===== config.mk =====
export PLATFORM = asap7
export DESIGN_NAME = clk_div_monitor_flat
export DESIGN_NICKNAME = d
export VERILOG_FILES = /design/src/rtl/clk_div_monitor_pkg.sv /design/src/rtl/clk_div_monitor_if.sv /design/src/rtl/clk_div_monitor_sync_2ff.sv /design/src/rtl/clk_div_monitor.sv /design/src/flat_wrapper.sv
export SDC_FILE = /design/constraint.sdc
export NUM_CORES = 1
export LEC_CHECK = 0
export BUFFER_PORTS_ARGS = -buffer_cell BUFx3_ASAP7_75t_R
export CORE_UTILIZATION = 46
export CORNER = BC
export DETAILED_ROUTE_END_ITERATION = 8
export GPL_ROUTABILITY_DRIVEN = 0
export GPL_TIMING_DRIVEN = 0
export PLACE_DENSITY = 0.67
export SLEW_MARGIN = 20
export SYNTH_ARGS = -nofsm -noshare
export SYNTH_HDL_FRONTEND = slang
export SYNTH_HIERARCHICAL = 1
export SYNTH_MINIMUM_KEEP_SIZE = 0
export SYNTH_SLANG_ARGS = --single-unit

===== constraint.sdc =====
# times in ps, capacitances in fF
create_clock -name clkin -period 440 [get_ports clkin]
set_input_delay 22 -clock clkin [delete_from_list [all_inputs] [get_ports clkin]]
set_output_delay 22 -clock clkin [all_outputs]
set_load 1 [all_outputs]

===== src/rtl/clk_div_monitor_pkg.sv =====
// Shared definitions for clock-domain monitors: FSM encodings, error counter
// width and a saturating increment helper.
package clk_mon_defs;

    typedef enum logic [1:0] {
        S_WAIT = 2'd0,
        S_ACQ  = 2'd1,
        S_LOCK = 2'd2
    } state_e;

    localparam int unsigned      ERR_W   = 8;
    localparam logic [ERR_W-1:0] ERR_MAX = 8'hFF;

    // Error counters hold at ERR_MAX instead of wrapping.
    function automatic logic [ERR_W-1:0] err_inc(input logic [ERR_W-1:0] e);
        return (e == ERR_MAX) ? e : e + ERR_W'(1);
    endfunction

endpackage


===== src/rtl/clk_div_monitor_if.sv =====
// Monitored-clock input and health-status outputs of the clock-divider monitor.
interface clk_div_monitor_if #(
    parameter int unsigned CNT_W = 8
);
    import clk_mon_defs::*;

    logic             mon_in;
    logic [CNT_W-1:0] period;
    logic             period_vld;
    logic             locked;
    logic             timeout;
    logic [ERR_W-1:0] err_cnt;

    modport master (
        output mon_in,
        input  period, period_vld, locked, timeout, err_cnt
    );

    modport slave (
        input  mon_in,
        output period, period_vld, locked, timeout, err_cnt
    );

endinterface


===== src/rtl/clk_div_monitor_sync_2ff.sv =====
// Two-flop synchroniser for a single asynchronous bit, reset to 0.
module sync_2ff (
    input  logic clk_i,
    input  logic rst_i,
    input  logic d_i,
    output logic q_o
);

    logic s1_q;
    logic s2_q;

    always_ff @(posedge clk_i or posedge rst_i) begin
        if (rst_i) begin
            s1_q <= 1'b0;
            s2_q <= 1'b0;
        end else begin
            s1_q <= d_i;
            s2_q <= s1_q;
        end
    end

    assign q_o = s2_q;

endmodule


===== src/rtl/clk_div_monitor.sv =====
// Measures the period of a divided clock in clkin cycles and qualifies it,
// reporting lock, timeout and a saturating count of bad periods.
module clk_div_monitor #(
    parameter int unsigned CNT_W      = 8,
    parameter int unsigned EXP_PERIOD = 3,
    parameter int unsigned TOL        = 0,
    parameter int unsigned LOCK_CNT   = 4,
    parameter int unsigned TIMEOUT    = 15
) (
    input  logic             clkin,
    input  logic             rst,
    clk_div_monitor_if.slave mon_if
);
    import clk_mon_defs::*;

    localparam int unsigned       GOOD_W   = $clog2(LOCK_CNT + 1);
    localparam logic [CNT_W-1:0]  CNT_MAX  = '1;
    localparam logic [CNT_W-1:0]  TO_THR   = CNT_W'(TIMEOUT - 1);
    localparam logic [CNT_W:0]    EXP_X    = (CNT_W + 1)'(EXP_PERIOD);
    localparam logic [CNT_W:0]    TOL_X    = (CNT_W + 1)'(TOL);
    localparam logic [GOOD_W-1:0] LOCK_THR = GOOD_W'(LOCK_CNT);

    logic              s2;
    logic              s3_q;
    logic              rise;
    logic [CNT_W-1:0]  cnt_q;
    logic [CNT_W-1:0]  cnt_d;
    logic [CNT_W-1:0]  meas;
    logic [CNT_W:0]    meas_x;
    logic [CNT_W:0]    abs_diff;
    logic              good;
    logic              to_hit;

    state_e            state_q;
    logic [GOOD_W-1:0] good_cnt_q;
    logic [GOOD_W-1:0] good_cnt_inc;
    logic [CNT_W-1:0]  period_q;
    logic              period_vld_q;
    logic              locked_q;
    logic              timeout_q;
    logic [ERR_W-1:0]  err_cnt_q;

    sync_2ff u_sync (
        .clk_i (clkin),
        .rst_i (rst),
        .d_i   (mon_if.mon_in),
        .q_o   (s2)
    );

    // Edge detector on the synchronised monitored clock.
    always_ff @(posedge clkin or posedge rst) begin
        if (rst) begin
            s3_q <= 1'b0;
        end else begin
            s3_q <= s2;
        end
    end

    assign rise = s2 & ~s3_q;

    // Period counter: restarts on every reference edge, holds at all-ones.
    always_comb begin
        cnt_d = cnt_q;
        if (rise) begin
            cnt_d = '0;
        end else if (cnt_q != CNT_MAX) begin
            cnt_d = cnt_q + CNT_W'(1);
        end
    end

    always_ff @(posedge clkin or posedge rst) begin
        if (rst) begin
            cnt_q <= '0;
        end else begin
            cnt_q <= cnt_d;
        end
    end

    // Compare is done one bit wider so the absolute difference never wraps.
    assign meas         = (cnt_q == CNT_MAX) ? cnt_q : cnt_q + CNT_W'(1);
    assign meas_x       = {1'b0, meas};
    assign abs_diff     = (meas_x >= EXP_X) ? (meas_x - EXP_X) : (EXP_X - meas_x);
    assign good         = (abs_diff <= TOL_X);
    assign to_hit       = (cnt_q == TO_THR);
    assign good_cnt_inc = good_cnt_q + GOOD_W'(1);

    always_ff @(posedge clkin or posedge rst) begin
        if (rst) begin
            state_q      <= S_WAIT;
            good_cnt_q   <= '0;
            period_q     <= '0;
            period_vld_q <= 1'b0;
            locked_q     <= 1'b0;
            timeout_q    <= 1'b0;
            err_cnt_q    <= '0;
        end else begin
            period_vld_q <= 1'b0;
            case (state_q)
                S_WAIT: begin
                    // First edge only establishes the reference; nothing to measure yet.
                    if (rise) begin
                        state_q    <= S_ACQ;
                        good_cnt_q <= '0;
                        timeout_q  <= 1'b0;
                    end
                end
                S_ACQ: begin
                    if (rise) begin
                        period_q     <= meas;
                        period_vld_q <= 1'b1;
                        if (good) begin
                            good_cnt_q <= good_cnt_inc;
                            if (good_cnt_inc == LOCK_THR) begin
                                state_q  <= S_LOCK;
                                locked_q <= 1'b1;
                            end
                        end else begin
                            good_cnt_q <= '0;
                            err_cnt_q  <= err_inc(err_cnt_q);
                        end
                    end else if (to_hit) begin
                        state_q    <= S_WAIT;
                        timeout_q  <= 1'b1;
                        locked_q   <= 1'b0;
                        good_cnt_q <= '0;
                    end
                end
                S_LOCK: begin
                    if (rise) begin
                        period_q     <= meas;
                        period_vld_q <= 1'b1;
                        if (!good) begin
                            state_q    <= S_ACQ;
                            locked_q   <= 1'b0;
                            good_cnt_q <= '0;
                            err_cnt_q  <= err_inc(err_cnt_q);
                        end
                    end else if (to_hit) begin
                        state_q    <= S_WAIT;
                        timeout_q  <= 1'b1;
                        locked_q   <= 1'b0;
                        good_cnt_q <= '0;
                    end
                end
                default: begin
                    state_q    <= S_WAIT;
                    locked_q   <= 1'b0;
                    good_cnt_q <= '0;
                end
            endcase
        end
    end

    assign mon_if.period     = period_q;
    assign mon_if.period_vld = period_vld_q;
    assign mon_if.locked     = locked_q;
    assign mon_if.timeout    = timeout_q;
    assign mon_if.err_cnt    = err_cnt_q;

endmodule


===== src/flat_wrapper.sv =====
// flat-port wrapper written by rule: the top's interface ports become plain ports
module clk_div_monitor_flat import clk_mon_defs::*;
#(
    parameter int unsigned CNT_W      = 8,
    parameter int unsigned EXP_PERIOD = 3,
    parameter int unsigned TOL        = 0,
    parameter int unsigned LOCK_CNT   = 4,
    parameter int unsigned TIMEOUT    = 15
)
  (clkin, rst, mon_if_mon_in, mon_if_period, mon_if_period_vld, mon_if_locked, mon_if_timeout, mon_if_err_cnt);
  clk_div_monitor_if #(.CNT_W(CNT_W)) mon_if_i ();
  input  logic clkin;
  input  logic rst;
  input wire logic [$bits(mon_if_i.mon_in)-1:0] mon_if_mon_in;
  output wire logic [$bits(mon_if_i.period)-1:0] mon_if_period;
  output wire logic [$bits(mon_if_i.period_vld)-1:0] mon_if_period_vld;
  output wire logic [$bits(mon_if_i.locked)-1:0] mon_if_locked;
  output wire logic [$bits(mon_if_i.timeout)-1:0] mon_if_timeout;
  output wire logic [$bits(mon_if_i.err_cnt)-1:0] mon_if_err_cnt;
  assign mon_if_i.mon_in = mon_if_mon_in;
  assign mon_if_period = mon_if_i.period;
  assign mon_if_period_vld = mon_if_i.period_vld;
  assign mon_if_locked = mon_if_i.locked;
  assign mon_if_timeout = mon_if_i.timeout;
  assign mon_if_err_cnt = mon_if_i.err_cnt;
  clk_div_monitor #(.CNT_W(CNT_W), .EXP_PERIOD(EXP_PERIOD), .TOL(TOL), .LOCK_CNT(LOCK_CNT), .TIMEOUT(TIMEOUT)) u_core (.clkin(clkin), .rst(rst), .mon_if(mon_if_i));
endmodule

# [Word level (Yosys, flattened, before mapping)]
# Cells that the tools add are included.
[totals] ff_bits=35 out_inout_bits=19 word_cells=78
[op_classes] add_sub_neg=5 order_cmp=2 eq_ne=13 muxes=32 bitwise=5 reduce_logical=10
[ops] operator="$mux W8" count=3
[ops] operator="$mux W3" count=6
[ops] operator="$add A8 B1 Y8 const B" count=2
[ops] operator="$eq A8 B8 Y1 const B" count=2
[ops] operator="$reduce_and A4 Y1" count=4
[ops] operator="$mux W2" count=7
[ops] operator="$mux W1" count=11
[ops] operator="$le A9 B1 Y1 const B" count=1
[ops] operator="$mux W9" count=1
[ops] operator="$ne A3 B3 Y1 const B" count=3
[ops] operator="$pmux W3 S3" count=1
[ops] operator="$sub A2 B8 Y9 const A" count=1
[ops] operator="$sub A8 B2 Y9 const B" count=1
[ops] operator="$eq A8 B4 Y1 const B" count=1
[ops] operator="$ge A8 B2 Y1 const B" count=1
[ops] operator="$ne A8 B8 Y1 const B" count=1
[ops] operator="$pmux W2 S3" count=1
[ops] operator="$ne A2 B1 Y1 const B" count=2
[ops] operator="$not A1 Y1" count=4
[ops] operator="$reduce_and A2 Y1" count=2
[ops] operator="$reduce_bool A2 Y1" count=2
[ops] operator="$add A3 B1 Y3 const B" count=1
[ops] operator="$eq A3 B3 Y1 const B" count=1
[ops] operator="$pmux W1 S3" count=1
[ops] operator="7 further kinds" count=7

# [Longest topological paths before layout]
# Gate-level depths: netlist (run 1).
[depth] ltp_word=8 depth_mapped=7 mapped_depth_nobuf=6

# [Cells and area by module]
# The synthesis (run 1) kept the hierarchy.
[by_module_without_submodules] mod="clk_div_monitor" n_inst=1 cells_per_inst=172 area_per_inst_um2=25.384 seq_area_each_um2=12.510
[by_module_without_submodules] mod="sync_2ff" n_inst=1 cells_per_inst=6 area_per_inst_um2=1.021 seq_area_each_um2=0.758

# [Least setup slack after synthesis (run 1)]
# Ideal clock, no wire load.
[synth_timing] kind="reg2reg" from="register u_core.cnt_q[7]" to="register u_core.err_cnt_q[3] (netlist: u_core/mon_if.err_cnt[3])" setup_ps=15.2 arrival_time_ps=192.8 setup_slack_ps=231.9 stages_incl_launch_ff=7 synth_period_minus_slack_ps=208.1 path_cell_list="DFFASRHQNx1 AND5x2 AND4x2 BUFx6f OR3x2 OR4x1 XNOR2x1"
[synth_between] elab_chain_len=7
[synth_lines] item="from (decl)" line="clk_div_monitor.sv:26" text="logic [CNT_W-1:0] cnt_q;"
[synth_lines] item="from (signal assigned)" line="clk_div_monitor.sv:75" text="cnt_q <= cnt_d;"
[synth_lines] item="$add A8 B1 Y8 or $eq A8 B8 Y1 (tied branches)" line="clk_div_monitor.sv:80" text="assign meas = (cnt_q == CNT_MAX) ? cnt_q : cnt_q + CNT_W'(1);"
[synth_lines] item="$mux W8 (*)" line="clk_div_monitor.sv:80"
[synth_lines] item="$sub A2 B8 Y9 (tied with other cells)" line="clk_div_monitor.sv:82" text="assign abs_diff = (meas_x >= EXP_X) ? (meas_x - EXP_X) : (EXP_X - meas_x);"
[synth_lines] item="$mux W9 (*)" line="clk_div_monitor.sv:82"
[synth_lines] item="$le A9 B1 Y1 (*)" line="clk_div_monitor.sv:83" text="assign good = (abs_diff <= TOL_X);"
[synth_lines] item="$not A1 Y1 (no source line) (*)"
[synth_lines] item="$reduce_and A4 Y1 (no source line) (*)"
[synth_lines] item="to (signal assigned)" line="clk_div_monitor.sv:119" text="err_cnt_q <= err_inc(err_cnt_q);"
[synth_lines] item="to (signal assigned)" line="clk_div_monitor.sv:136" text="err_cnt_q <= err_inc(err_cnt_q);"
[synth_lines] item="to (decl)" line="clk_div_monitor.sv:41" text="logic [ERR_W-1:0] err_cnt_q;"
# Every way passes the cells marked *; elsewhere a longest branch is shown, timed or not.
# A chain may end at the register's enable or synchronous reset.

# [Worst setup path after layout (run 1)]
# Same ends and word-level chain as after synthesis.

==> out/metrics.csv, run 1 <==
metric;value;unit
status;complete, no violations;
htree_num_levels;2;
setup_slack;217;ps
worst_pin_slew;203;ps
post_cts_resized;0;
fmax;4480;MHz
reg2reg_depth;6;
place_hpwl;300;um
dr.pass1.iters;2;
synth_seq_cells;35;
worstReg2RegEnd;u_core/mon_if.err_cnt[3];
arrival;248;ps
grt_pass1_wl;719;um
p_leak;15.8;nW
clk_latency;39;ps
drive_above_1_share;35.5;%
initial_utilization;48.3;%
syn_area;26.4;um2
die_x;9.58;um
powerDensity;10600;mW/mm2
p_int;0.000228;W
regToRegStartpoint;u_core/cnt_q[7];
port-buffer-count;21;
max_slew_margin;36.6;%
ant_nets;0;
cts_max_path_buffers;2;
cts_hold_buf;4;
pwr-share-comb;35.0;%
cts_buffers;5;
grt-ovfl-total;0;
grt_usage;6.23;%
hold_viol_final;0;
num_rows;27;
switching_power;0.000117;W
startpoint_type;register;
cts_tree;done;
m4_length;33;um
required;465;ps
setup-tns-final;0;ps
cts-root-buf;BUFx2;
wl;414;um
cts.reportedPaths.clkPinSlew;26;ps
synthArstFlopShare;100;%
ir_worst_vdd;0.00153;V
die_area;91.7;um2
wl_m3;203;um
antenna_cells;0;
holdWs;2.37;ps
min_period_over_period;50.7;%
fp.dieH;9.58;um
io_pins;22;
r2r_slack;217;ps
grt_pass1_vias;1625;
setup_viol;0;
synth_flop_cell;DFFASRHQNx1;
critPathMaxFanout;10;
core_area;54.7;um2
synth_seq_area_share;50.2;%
nets;247;
wl_per_cell;1.38;um
seqPwrFrac;40.9;%
wl_m2;167;um
place_ws;224;ps
skew;4.04;ps
switching_share;33.8;%
synthCells;178;
cap_violations;0;
drc;0;
syn_avg_cell_area;0.148;um2
rsz0062_at_grt;no;
syn_to_final_growth;23.0;%
drt_iter0_markers;23;
cp-startpoint;u_core/cnt_q[7];
cts_num_sinks;35;
crit_end;u_core/mon_if.err_cnt[3];
slew_violations;0;
grt_max_degree;34;
vias_per_cell;5.68;
end_kind;register;
vias;1699;
period_minus_slack;223;ps
clkPwrFrac;24.2;%
yosys_warnings;34;
postCtsSetupRepairBufs;0;
hold_class;primary input to register;
ys_types;34;
worstSetupPathType;register to register;
worst min-delay path by stage:
| stage | end | startpoint | cells past startpoint | slack [ps] |
|---|---|---|---|---|
| after CTS | u_core/u_sync/s1_q | rst | 4 | 0.02 |
| after global placement | u_core/u_sync/s1_q | rst | 2 | 20 |
| final | u_core/u_sync/s1_q | mon_if_mon_in | 3 | 2 |
| after detailed placement | u_core/u_sync/s1_q | rst | 2 | 21 |
| after global routing | u_core/u_sync/s1_q | mon_if_mon_in | 3 | 0.2 |
| after floorplan | u_core/u_sync/q_o | rst | 1 | 8 |
metal layers:
metal | share of wire, % | GRT usage [%]
M7 | 0 | 0
M6 | 0 | 0
M5 | 2.4 | 2.10
M4 | 8.0 | 2.69
M3 | 49 | 11.9
M2 | 40 | 13.9
synthesized netlist by cell type (2+ instances only):
master	n	area (um2)
NOR2x1	8	0.700
AOI21x1	4	0.467
INVx3	3	0.219
BUFx2	2	0.146
OR2x2	5	0.437
BUFx3	3	0.262
AND3x1	7	0.612
AND4x2	2	0.233
XNOR2x1	2	0.350
XNOR2x2	4	0.642
NAND2x1	9	0.787
OA21x2	8	0.816
XOR2x2	2	0.321
AO21x1	16	1.40
AO22x1	2	0.262
TIEHIx1	2	0.0875
OR3x1	3	0.262
OA211x2	4	0.467
OR3x2	3	0.306
OR4x1	3	0.306
AND2x2	11	0.962
INVx1	27	1.18
OAI21x1	3	0.350
DFFASRHQNx1	35	13.3
sequential cells by signal, summed over array words and instances, names as in the netlist:
signal / count
u_core/cnt_q: 8
u_core/good_cnt_q: 3
u_core/mon_if.err_cnt: 8
u_core/mon_if.locked: 1
u_core/mon_if.period: 8
u_core/mon_if.period_vld: 1
u_core/mon_if.timeout: 1
u_core/s3_q: 1
u_core/state_q: 2
u_core/u_sync/q_o: 1
u_core/u_sync/s1_q: 1
cells in the final DEF (no fill, tap or decap), types with 2 or more instances in the layout:
cell type and n:
AND2x2 11, DFFASRHQNx1 35, OR3x2 3, INVx3 4
BUFx3 24, OR3x1 3, AO22x1 2, AOI21x1 4
OR4x1 3, OAI21x1 3, NOR2x1 8, XNOR2x2 4
TIEHIx1 35, AND3x1 7, BUFx2 12, OR2x2 5
NAND2x1 9, AND4x2 2, OA21x2 8, XNOR2x1 2
INVx1 27, XOR2x2 2, AO21x1 16, OA211x2 4
power by group through the flow:
stage / sequential [W] / clock, W / combinational [W]
3_5_place_dp: 0.000144 / 0 / 0.000120
5_1_grt: 0.000143 / 0.0000879 / 0.000127
2_1_floorplan: 0.000141 / 0 / 0.0000902
4_1_cts: 0.000141 / 0.0000845 / 0.000121
6_report: 0.000141 / 0.0000834 / 0.000121
3_3_place_gp: 0.000144 / 0 / 0.000119
area by class of cell:
cell class / instances / area (um2)
buffer: 6 / 0.554
clock buffer: 7 / 0.773
inverter: 31 / 1.46
sequential: 35 / 13.3
timing repair buffer: 26 / 2.20
multi-input combinational: 104 / 11.0
tie: 35 / 1.53
clock inverter: 1 / 0.0729
tap: 54 / 1.57
fill: 335 / 22.2
critical path: stages (launching register included):
cell and delay, ps:
DFFASRHQNx1 63, AND5x2 37, AND4x2 17, BUFx6f 15, OR3x2 33, OR4x1 32
XNOR2x1 10
through the flow:
step	util (%)	instances	area, um2	total power, W
final	59.3	299	32.5	0.000345
after global routing	59.3	299	32.5	0.000358
after CTS	59.2	298	32.4	0.000347
after detailed placement	57.1	286	31.3	0.000264
after global placement	57.1	286	31.3	0.000262
after floorplan	-	211	27.8	0.000232
kinds of logic (layout without fill, tap and decap cells):
kind of cell,after synthesis,after routing,share of synthesized area (%)
AO/OA/AOI/OAI,40,40,16.2
XOR/XNOR,8,8,4.97
buffers and inverters,37,71,7.62
flip-flops,35,35,50.2
other,2,35,0.331
AND/OR/NAND/NOR,56,56,20.6
Note: power is estimated with default switching activity, not from simulation.
==> inputs of run 2 (changes only) <==
--- a/config.mk
+++ b/config.mk
@@ -5,13 +5,14 @@
 export SDC_FILE = /design/constraint.sdc
 export NUM_CORES = 1
 export LEC_CHECK = 0
+export ABC_AREA = 1
 export BUFFER_PORTS_ARGS = -buffer_cell BUFx3_ASAP7_75t_R
 export CORE_UTILIZATION = 46
 export CORNER = BC
 export DETAILED_ROUTE_END_ITERATION = 8
 export GPL_ROUTABILITY_DRIVEN = 0
 export GPL_TIMING_DRIVEN = 0
-export PLACE_DENSITY = 0.67
+export PLACE_DENSITY = 0.69
 export SLEW_MARGIN = 20
 export SYNTH_ARGS = -nofsm -noshare
 export SYNTH_HDL_FRONTEND = slang
==> constraint.sdc (replaced) <==
# times in ps, capacitances in fF
create_clock -name clkin -period 203 [get_ports clkin]
set_input_delay 10.15 -clock clkin [delete_from_list [all_inputs] [get_ports clkin]]
set_output_delay 10.15 -clock clkin [all_outputs]
set_load 1 [all_outputs]
==> out/metrics.csv, run 2 <==
metric;value;unit;change
period_minus_slack;202;ps;was 223 ps
regToRegStartpoint;u_core/cnt_q[1];;was u_core/cnt_q[7]
switching_power;0.000439;W;was 0.000117 W
worstReg2RegEnd;u_core/mon_if.err_cnt[3];;unchanged
cts-root-buf;BUFx2;;unchanged
wl_per_cell;1.25;um;was 1.38 um
fmax;4940;MHz;was 4480 MHz
skew;3.36;ps;was 4.04 ps
switching_share;38.9;%;was 33.8%
drive_above_1_share;33.6;%;was 35.5%
critPathMaxFanout;5;;was 10
cts.reportedPaths.clkPinSlew;23;ps;was 26 ps
initial_utilization;47.0;%;was 48.3%
r2r_slack;0.6;ps;was 217 ps
clkPwrFrac;15.1;%;was 24.2%
wl;437;um;was 414 um
synthAdderAreaFrac;0;%;unchanged
startpoint_type;register;;unchanged
synth_seq_area_share;45.5;%;was 50.2%
max_slew_margin;35.0;%;was 36.6%
final_area;37.1;um2;was 32.5 um2
hold_viol_final;0;;unchanged
synthArstFlopShare;100;%;unchanged
synthCells;206;;was 178
min_period_over_period;99.7;%;was 50.7%
powerDensity;30400;mW/mm2;was 10600 mW/mm2
worstSetupPathType;register to register;;unchanged
status;complete, no violations;;unchanged
synth_common_cells;DFFASRHQNx1 (35), NOR2x1 (35), INVx1 (33);;was DFFASRHQNx1 (35), INVx1 (27), AO21x1 (16)
seqPwrFrac;32.6;%;was 40.9%
finalNonFillerCells;350;;was 299
ys_types;28;;was 34
fill_cells;362;;was 335
setup_viol;0;;unchanged
drc;0;;unchanged
antenna_cells;0;;unchanged
arrival;228;ps;was 248 ps
grt_max_degree;34;;unchanged
synth_flop_cell;DFFASRHQNx1;;unchanged
synth.top_cell.area_share;45.5;%;was 50.2%
setup-tns-final;0;ps;unchanged
hold_class;primary input to asynchronous set/reset pin;;was primary input to register
clk_latency;38;ps;was 39 ps
synth_comb_area_leader;simple AND/OR/NAND/NOR gates;;unchanged
p_leak;19.3;nW;was 15.8 nW
dp_cells;318;;was 286
grt_pass1_vias;1748;;was 1625
syn_avg_cell_area;0.142;um2;was 0.148 um2
htree_num_levels;2;;unchanged
cts_tree;done;;unchanged
slew_violations;0;;unchanged
synthTopCellsByArea;DFFASRHQNx1 (45%), NOR2x1 (10%), AOI21x1 (7.2%);;was DFFASRHQNx1 (50%), AO21x1 (5.3%), INVx1 (4.5%)
ant_nets;0;;unchanged
multi_input_area;13.6;um2;was 11.0 um2
synthSimpleGateAreaFrac;27.0;%;was 20.6%
cap_violations;0;;unchanged
cts_buffers;5;;unchanged
io_pins;22;;unchanged
pwr-share-comb;52.3;%;was 35.0%
yosys_warnings;34;;unchanged
p_int;0.000688;W;was 0.000228 W
cts_max_path_buffers;2;;unchanged
nets;294;;was 247
synth_area_leader_cell;DFFASRHQNx1;;unchanged
die_x;9.97;um;was 9.58 um
dpl_cell_area;34.2;um2;was 31.3 um2
regArea;13.3;um2;unchanged
place_hpwl;308;um;was 300 um
vias_per_cell;5.28;;was 5.68
grt-ovfl-total;0;;unchanged
num_rows;29;;was 27
synth_seq_cells;35;;unchanged
dr.pass1.iters;2;;unchanged
die_area;99.3;um2;was 91.7 um2
synth_xor_area_share;5.04;%;was 4.97%
drt_iter0_markers;12;;was 23
synth-compound-area-share;14.2;%;was 16.2%
required;229;ps;was 465 ps
cts_num_sinks;35;;unchanged
grt_pass1_wl;750;um;was 719 um
ir_worst_vdd;0.00476;V;was 0.00153 V
port-buffer-count;21;;unchanged
reg2reg_depth;9;;was 6
grt_usage;5.86;%;was 6.23%
vias;1849;;was 1699
rsz0062_at_grt;yes;;was no
syn_area;29.2;um2;was 26.4 um2
syn_to_final_growth;27.1;%;was 23.0%
core_area;62.2;um2;was 54.7 um2
layout_commonest_cell;BUFx3;;
end_kind;register;;unchanged
worst_pin_slew;208;ps;was 203 ps
final_cell_mix;BUFx3 (38), DFFASRHQNx1 (35), TIEHIx1 (35);;was DFFASRHQNx1 (35), TIEHIx1 (35), INVx1 (27)
fp.dieH;9.97;um;was 9.58 um
==> run 2: changes by cell type after synthesis, sizes merged, moves of 3 or more <==
cell	previous run	this run
OR4	4	0
AO21	16	7
AOI21	4	18
OR2	5	2
OA211	4	0
OR3	6	0
XNOR2	6	1
OAI21	3	8
OA21	8	2
INV	31	38
XOR2	2	8
NOR2	9	40
AND3	7	3
NAND2	9	24
==> run 2: final cells by class <==
class | instances | area share [%]
multi-input combinational | 127 | 36.7
sequential | 35 | 35.8
timing repair buffer | 45 | 10.5
inverter | 38 | 4.79
tap | 58 | 4.56
tie | 35 | 4.13
clock buffer | 8 | 2.12
buffer | 4 | 1.49
==> run 2: how the worst max path moves through the flow <==
stage	start	to	slack, ps	depth (start not counted)
2_1_floorplan	u_core/cnt_q[0]	u_core/mon_if.err_cnt[3]	3	9
3_3_place_gp	u_core/cnt_q[0]	u_core/good_cnt_q[0]	-10	8
3_5_place_dp	u_core/cnt_q[0]	u_core/good_cnt_q[2]	-11	9
4_1_cts	u_core/state_q[0]	u_core/mon_if.err_cnt[1]	-0.03	9
5_1_grt	u_core/cnt_q[1]	u_core/mon_if.err_cnt[1]	-7	9
6_report	u_core/cnt_q[1]	u_core/mon_if.err_cnt[3]	0.6	9
==> run 2: timing repair <==
| action | 4_1_cts | 5_1_grt |
|---|---|---|
| setup buffers | 12 | 5 |
| endpoints found under the setup margin | 13 | 9 |
| endpoints found under the hold margin | 3 | 0 |
| pin swaps | 6 | 2 |
| hold buffers | 6 | 0 |
| gates resized for setup | 2 | 2 |
| cloned | 0 | 1 |
==> run 2: worst max-delay path, cell delays in order (launching register included) <==
cell and delay, ps:
DFFASRHQNx1 55, NOR2x2 16, NAND2x2 14, NAND2x1 12, OAI21x1 16, OAI21x1 19
NOR2x2 14, BUFx6f 17, NAND2x2 8, XOR2x1 15
==> run 2: cells by family after synthesis <==
group                  after synthesis
other                                2
AO/OA/AOI/OAI                       37
buffers and inverters               42
flip-flops                          35
XOR/XNOR                             9
AND/OR/NAND/NOR                     81
==> run 2: power by group through the flow <==
stage	registers [W]	clock network [W]	logic, W
global route	0.000372	0.000179	0.000618
detailed placement	0.000382	0	0.000526
finish	0.000368	0.000170	0.000589
global placement	0.000381	0	0.000524
CTS	0.000368	0.000172	0.000571
floorplan	0.000376	0	0.000422
==> run 2: per-stage QoR <==
step	util, %	setup slack [ps]	hold slack, ps	total power, W
after floorplan	-	2.67	-4.18	0.000799
after global placement	55.0	-10.5	8.61	0.000905
after detailed placement	55.0	-11.1	8.73	0.000908
after CTS	58.8	-0.0348	0.687	0.00111
after global routing	59.7	-6.83	0.547	0.00117
final	59.7	0.586	2.32	0.00113
==> run 2: layer usage <==
layer / track usage [%] / wire length, um / vias to the layer above
M3: 11.9 / 220 / 60
M6: 0 / 0 / 0
M4: 2.71 / 32 / 14
M5: 1.63 / 8 / 0
M1: - / - / 748
M7: 0 / 0 / -
M2: 12.4 / 174 / 1027
==> inputs of run 3 (changes only) <==
--- a/config.mk
+++ b/config.mk
@@ -9,6 +9,7 @@
 export BUFFER_PORTS_ARGS = -buffer_cell BUFx3_ASAP7_75t_R
 export CORE_UTILIZATION = 46
 export CORNER = BC
+export CTS_BUF_LIST = BUFx8_ASAP7_75t_R
 export DETAILED_ROUTE_END_ITERATION = 8
 export GPL_ROUTABILITY_DRIVEN = 0
 export GPL_TIMING_DRIVEN = 0
==> constraint.sdc (replaced) <==
# times in ps, capacitances in fF
create_clock -name clkin -period 180 [get_ports clkin]
set_input_delay 9 -clock clkin [delete_from_list [all_inputs] [get_ports clkin]]
set_output_delay 9 -clock clkin [all_outputs]
set_load 1 [all_outputs]
==> out/metrics.csv, run 3 (synthesis results as in run 2) <==
metric;value;unit;change
status;complete, but fails checks;;was complete, no violations
failed_checks;setup timing;;
cts-root-buf;BUFx8;;was BUFx2
vias;1840;;was 1849
cpMaxStageDelayCell;DFFASRHQNx1;;unchanged
hold_viol_final;0;;unchanged
wl_m3;229;um;was 220 um
hold_class;primary input to asynchronous set/reset pin;;unchanged
cts_tree;done;;unchanged
path_buf_inv;3;;was 1
final_cell_mix;BUFx3 (42), DFFASRHQNx1 (35), TIEHIx1 (35);;was BUFx3 (38), DFFASRHQNx1 (35), TIEHIx1 (35)
fin_util;60.8;%;was 59.7%
worst_pin_slew;208;ps;about the same
r2r_slack;-20;ps;was 0.6 ps
min_period_over_period;111;%;was 99.7%
m4_length;30;um;was 32 um
die_x;9.97;um;unchanged
powerDensity;35600;mW/mm2;was 30400 mW/mm2
slew_violations;0;;unchanged
core_area;62.2;um2;unchanged
die_area;99.3;um2;unchanged
finalNonFillerCells;352;;was 350
setup_slack;-20.3;ps;was 0.586 ps
period_minus_slack;200;ps;was 202 ps
grt-ovfl-total;0;;unchanged
num_rows;29;;unchanged
drive_above_1_share;36.4;%;was 33.6%
path_cells;BUFx3 > INVx2 > NAND2x2 > NOR3x1 > OAI21x1 > OAI21x1 > NOR2x2 > BUFx6f > NAND2x2 > XOR2x1;;was NOR2x2 > NAND2x2 > NAND2x1 > OAI21x1 > OAI21x1 > NOR2x2 > BUFx6f > NAND2x2 > XOR2x1
syn_to_final_growth;29.5;%;was 27.1%
startpoint_type;register;;unchanged
regToRegStartpoint;u_core/cnt_q[1];;unchanged
worst_path_largest_cell_delay;49;ps;was 55 ps
cp_top_family;flip-flops;;was simple AND/OR/NAND/NOR gates
nets;296;;was 294
cts.reportedPaths.clkPinSlew;11;ps;was 23 ps
arrival;222;ps;was 228 ps
grt_pass1_vias;1778;;was 1748
cap_violations;0;;unchanged
port-buffer-count;21;;unchanged
p_leak;20.1;nW;was 19.3 nW
worstReg2RegEnd;u_core/mon_if.err_cnt[3];;unchanged
rsz0062_at_grt;yes;;unchanged
grt_max_degree;34;;unchanged
drt_iter0_markers;33;;was 12
cts_max_path_buffers;2;;unchanged
grt_pass1_wl;772;um;was 750 um
setup_viol;24;;was 0
final_area;37.8;um2;was 37.1 um2
dr.pass1.iters;3;;was 2
drc;0;;unchanged
dp_cells;318;;unchanged
skew;1.44;ps;was 3.36 ps
io_pins;22;;unchanged
end_kind;register;;unchanged
ir_worst_vdd;0.00601;V;was 0.00476 V
holdWs;5.12;ps;was 2.32 ps
max_slew_margin;34.8;%;was 35.0%
top_layer_used;M5;;unchanged
grt_usage;6.00;%;was 5.86%
setup-tns-final;-224;ps;was 0 ps
cts_num_sinks;35;;unchanged
reg2reg_depth;10;;was 9
layout_commonest_cell;BUFx3;;unchanged
htree_num_levels;2;;unchanged
ant_nets;0;;unchanged
wl_per_cell;1.25;um;about the same
place_hpwl;307;um;was 308 um
cts_buffers;5;;unchanged
fp.dieH;9.97;um;unchanged
vias_per_cell;5.23;;was 5.28
wl_m2;170;um;was 174 um
dpl_cell_area;34.2;um2;about the same
critPathMaxFanout;5;;unchanged
initial_utilization;47.0;%;unchanged
clk_latency;35;ps;was 38 ps
fmax;4990;MHz;was 4940 MHz
wl;439;um;was 437 um
worstSetupPathType;register to register;;unchanged
antenna_cells;0;;unchanged
required;202;ps;was 229 ps
## run 3: worst register-to-register path: cells and delay by family (launching register included)
| family | cells | stage delay, ps |
|---|---|---|
| xor gates and xnor gates | 1 | 15 |
| AOI/OAI and AO/OA | 2 | 34 |
| and+or+nand+nor | 4 | 44 |
| DFF | 1 | 49 |
| buffers and inverters | 3 | 45 |
## run 3: per-layer routing
| layer | up-vias | track usage (%) |
|---|---|---|
| M1 | 753 | - |
| M2 | 1023 | 13.0 |
| M3 | 51 | 12.3 |
| M4 | 13 | 2.47 |
| M5 | 0 | 1.50 |
| M6 | 0 | 0 |
| M7 | - | 0 |
## run 3: area by class of cell
type | count | area, um2
sequential | 35 | 13.3
tie | 35 | 1.53
buffer | 3 | 0.306
timing repair buffer | 48 | 4.14
multi-input combinational | 127 | 14.0
clock inverter | 3 | 0.190
inverter | 38 | 1.81
clock buffer | 5 | 0.875
tap | 58 | 1.69
fill | 358 | 24.4
## run 3: metrics by stage
stage,total power [W],setup slack [ps]
2_1_floorplan,0.000902,-19.1
3_3_place_gp,0.00102,-32.6
3_5_place_dp,0.00102,-32.3
4_1_cts,0.00135,-18.8
5_1_grt,0.00139,-27.1
6_report,0.00135,-20.3
## run 3: repair_timing
item | CTS | global route
hold endpoints to repair | 3 | 0
setup endpoints to repair | 27 | 26
hold buffers | 6 | 0
cloned | 1 | 0
resized for setup | 11 | 1
pin swaps | 18 | 1
setup buffers | 19 | 1
## run 3: where the power goes
part / internal, W / leakage (nW) / switching, W / total, W
sequential: 0.000358 / 3.85 / 0.0000592 / 0.000417
clock: 0.000132 / 0.875 / 0.000108 / 0.000240
combinational: 0.000339 / 15.4 / 0.000349 / 0.000688
## run 3: how the worst max path moves through the flow
stage,cells past startpoint,from,slack (ps),end
final,10,u_core/cnt_q[1],-20,u_core/mon_if.err_cnt[3]
after global routing,10,u_core/cnt_q[1],-27,u_core/mon_if.err_cnt[3]
after detailed placement,9,u_core/cnt_q[0],-32,u_core/good_cnt_q[2]
after global placement,8,u_core/cnt_q[0],-33,u_core/good_cnt_q[0]
after floorplan,9,u_core/cnt_q[0],-19,u_core/mon_if.err_cnt[1]
after CTS,10,u_core/cnt_q[1],-19,u_core/mon_if.err_cnt[3]
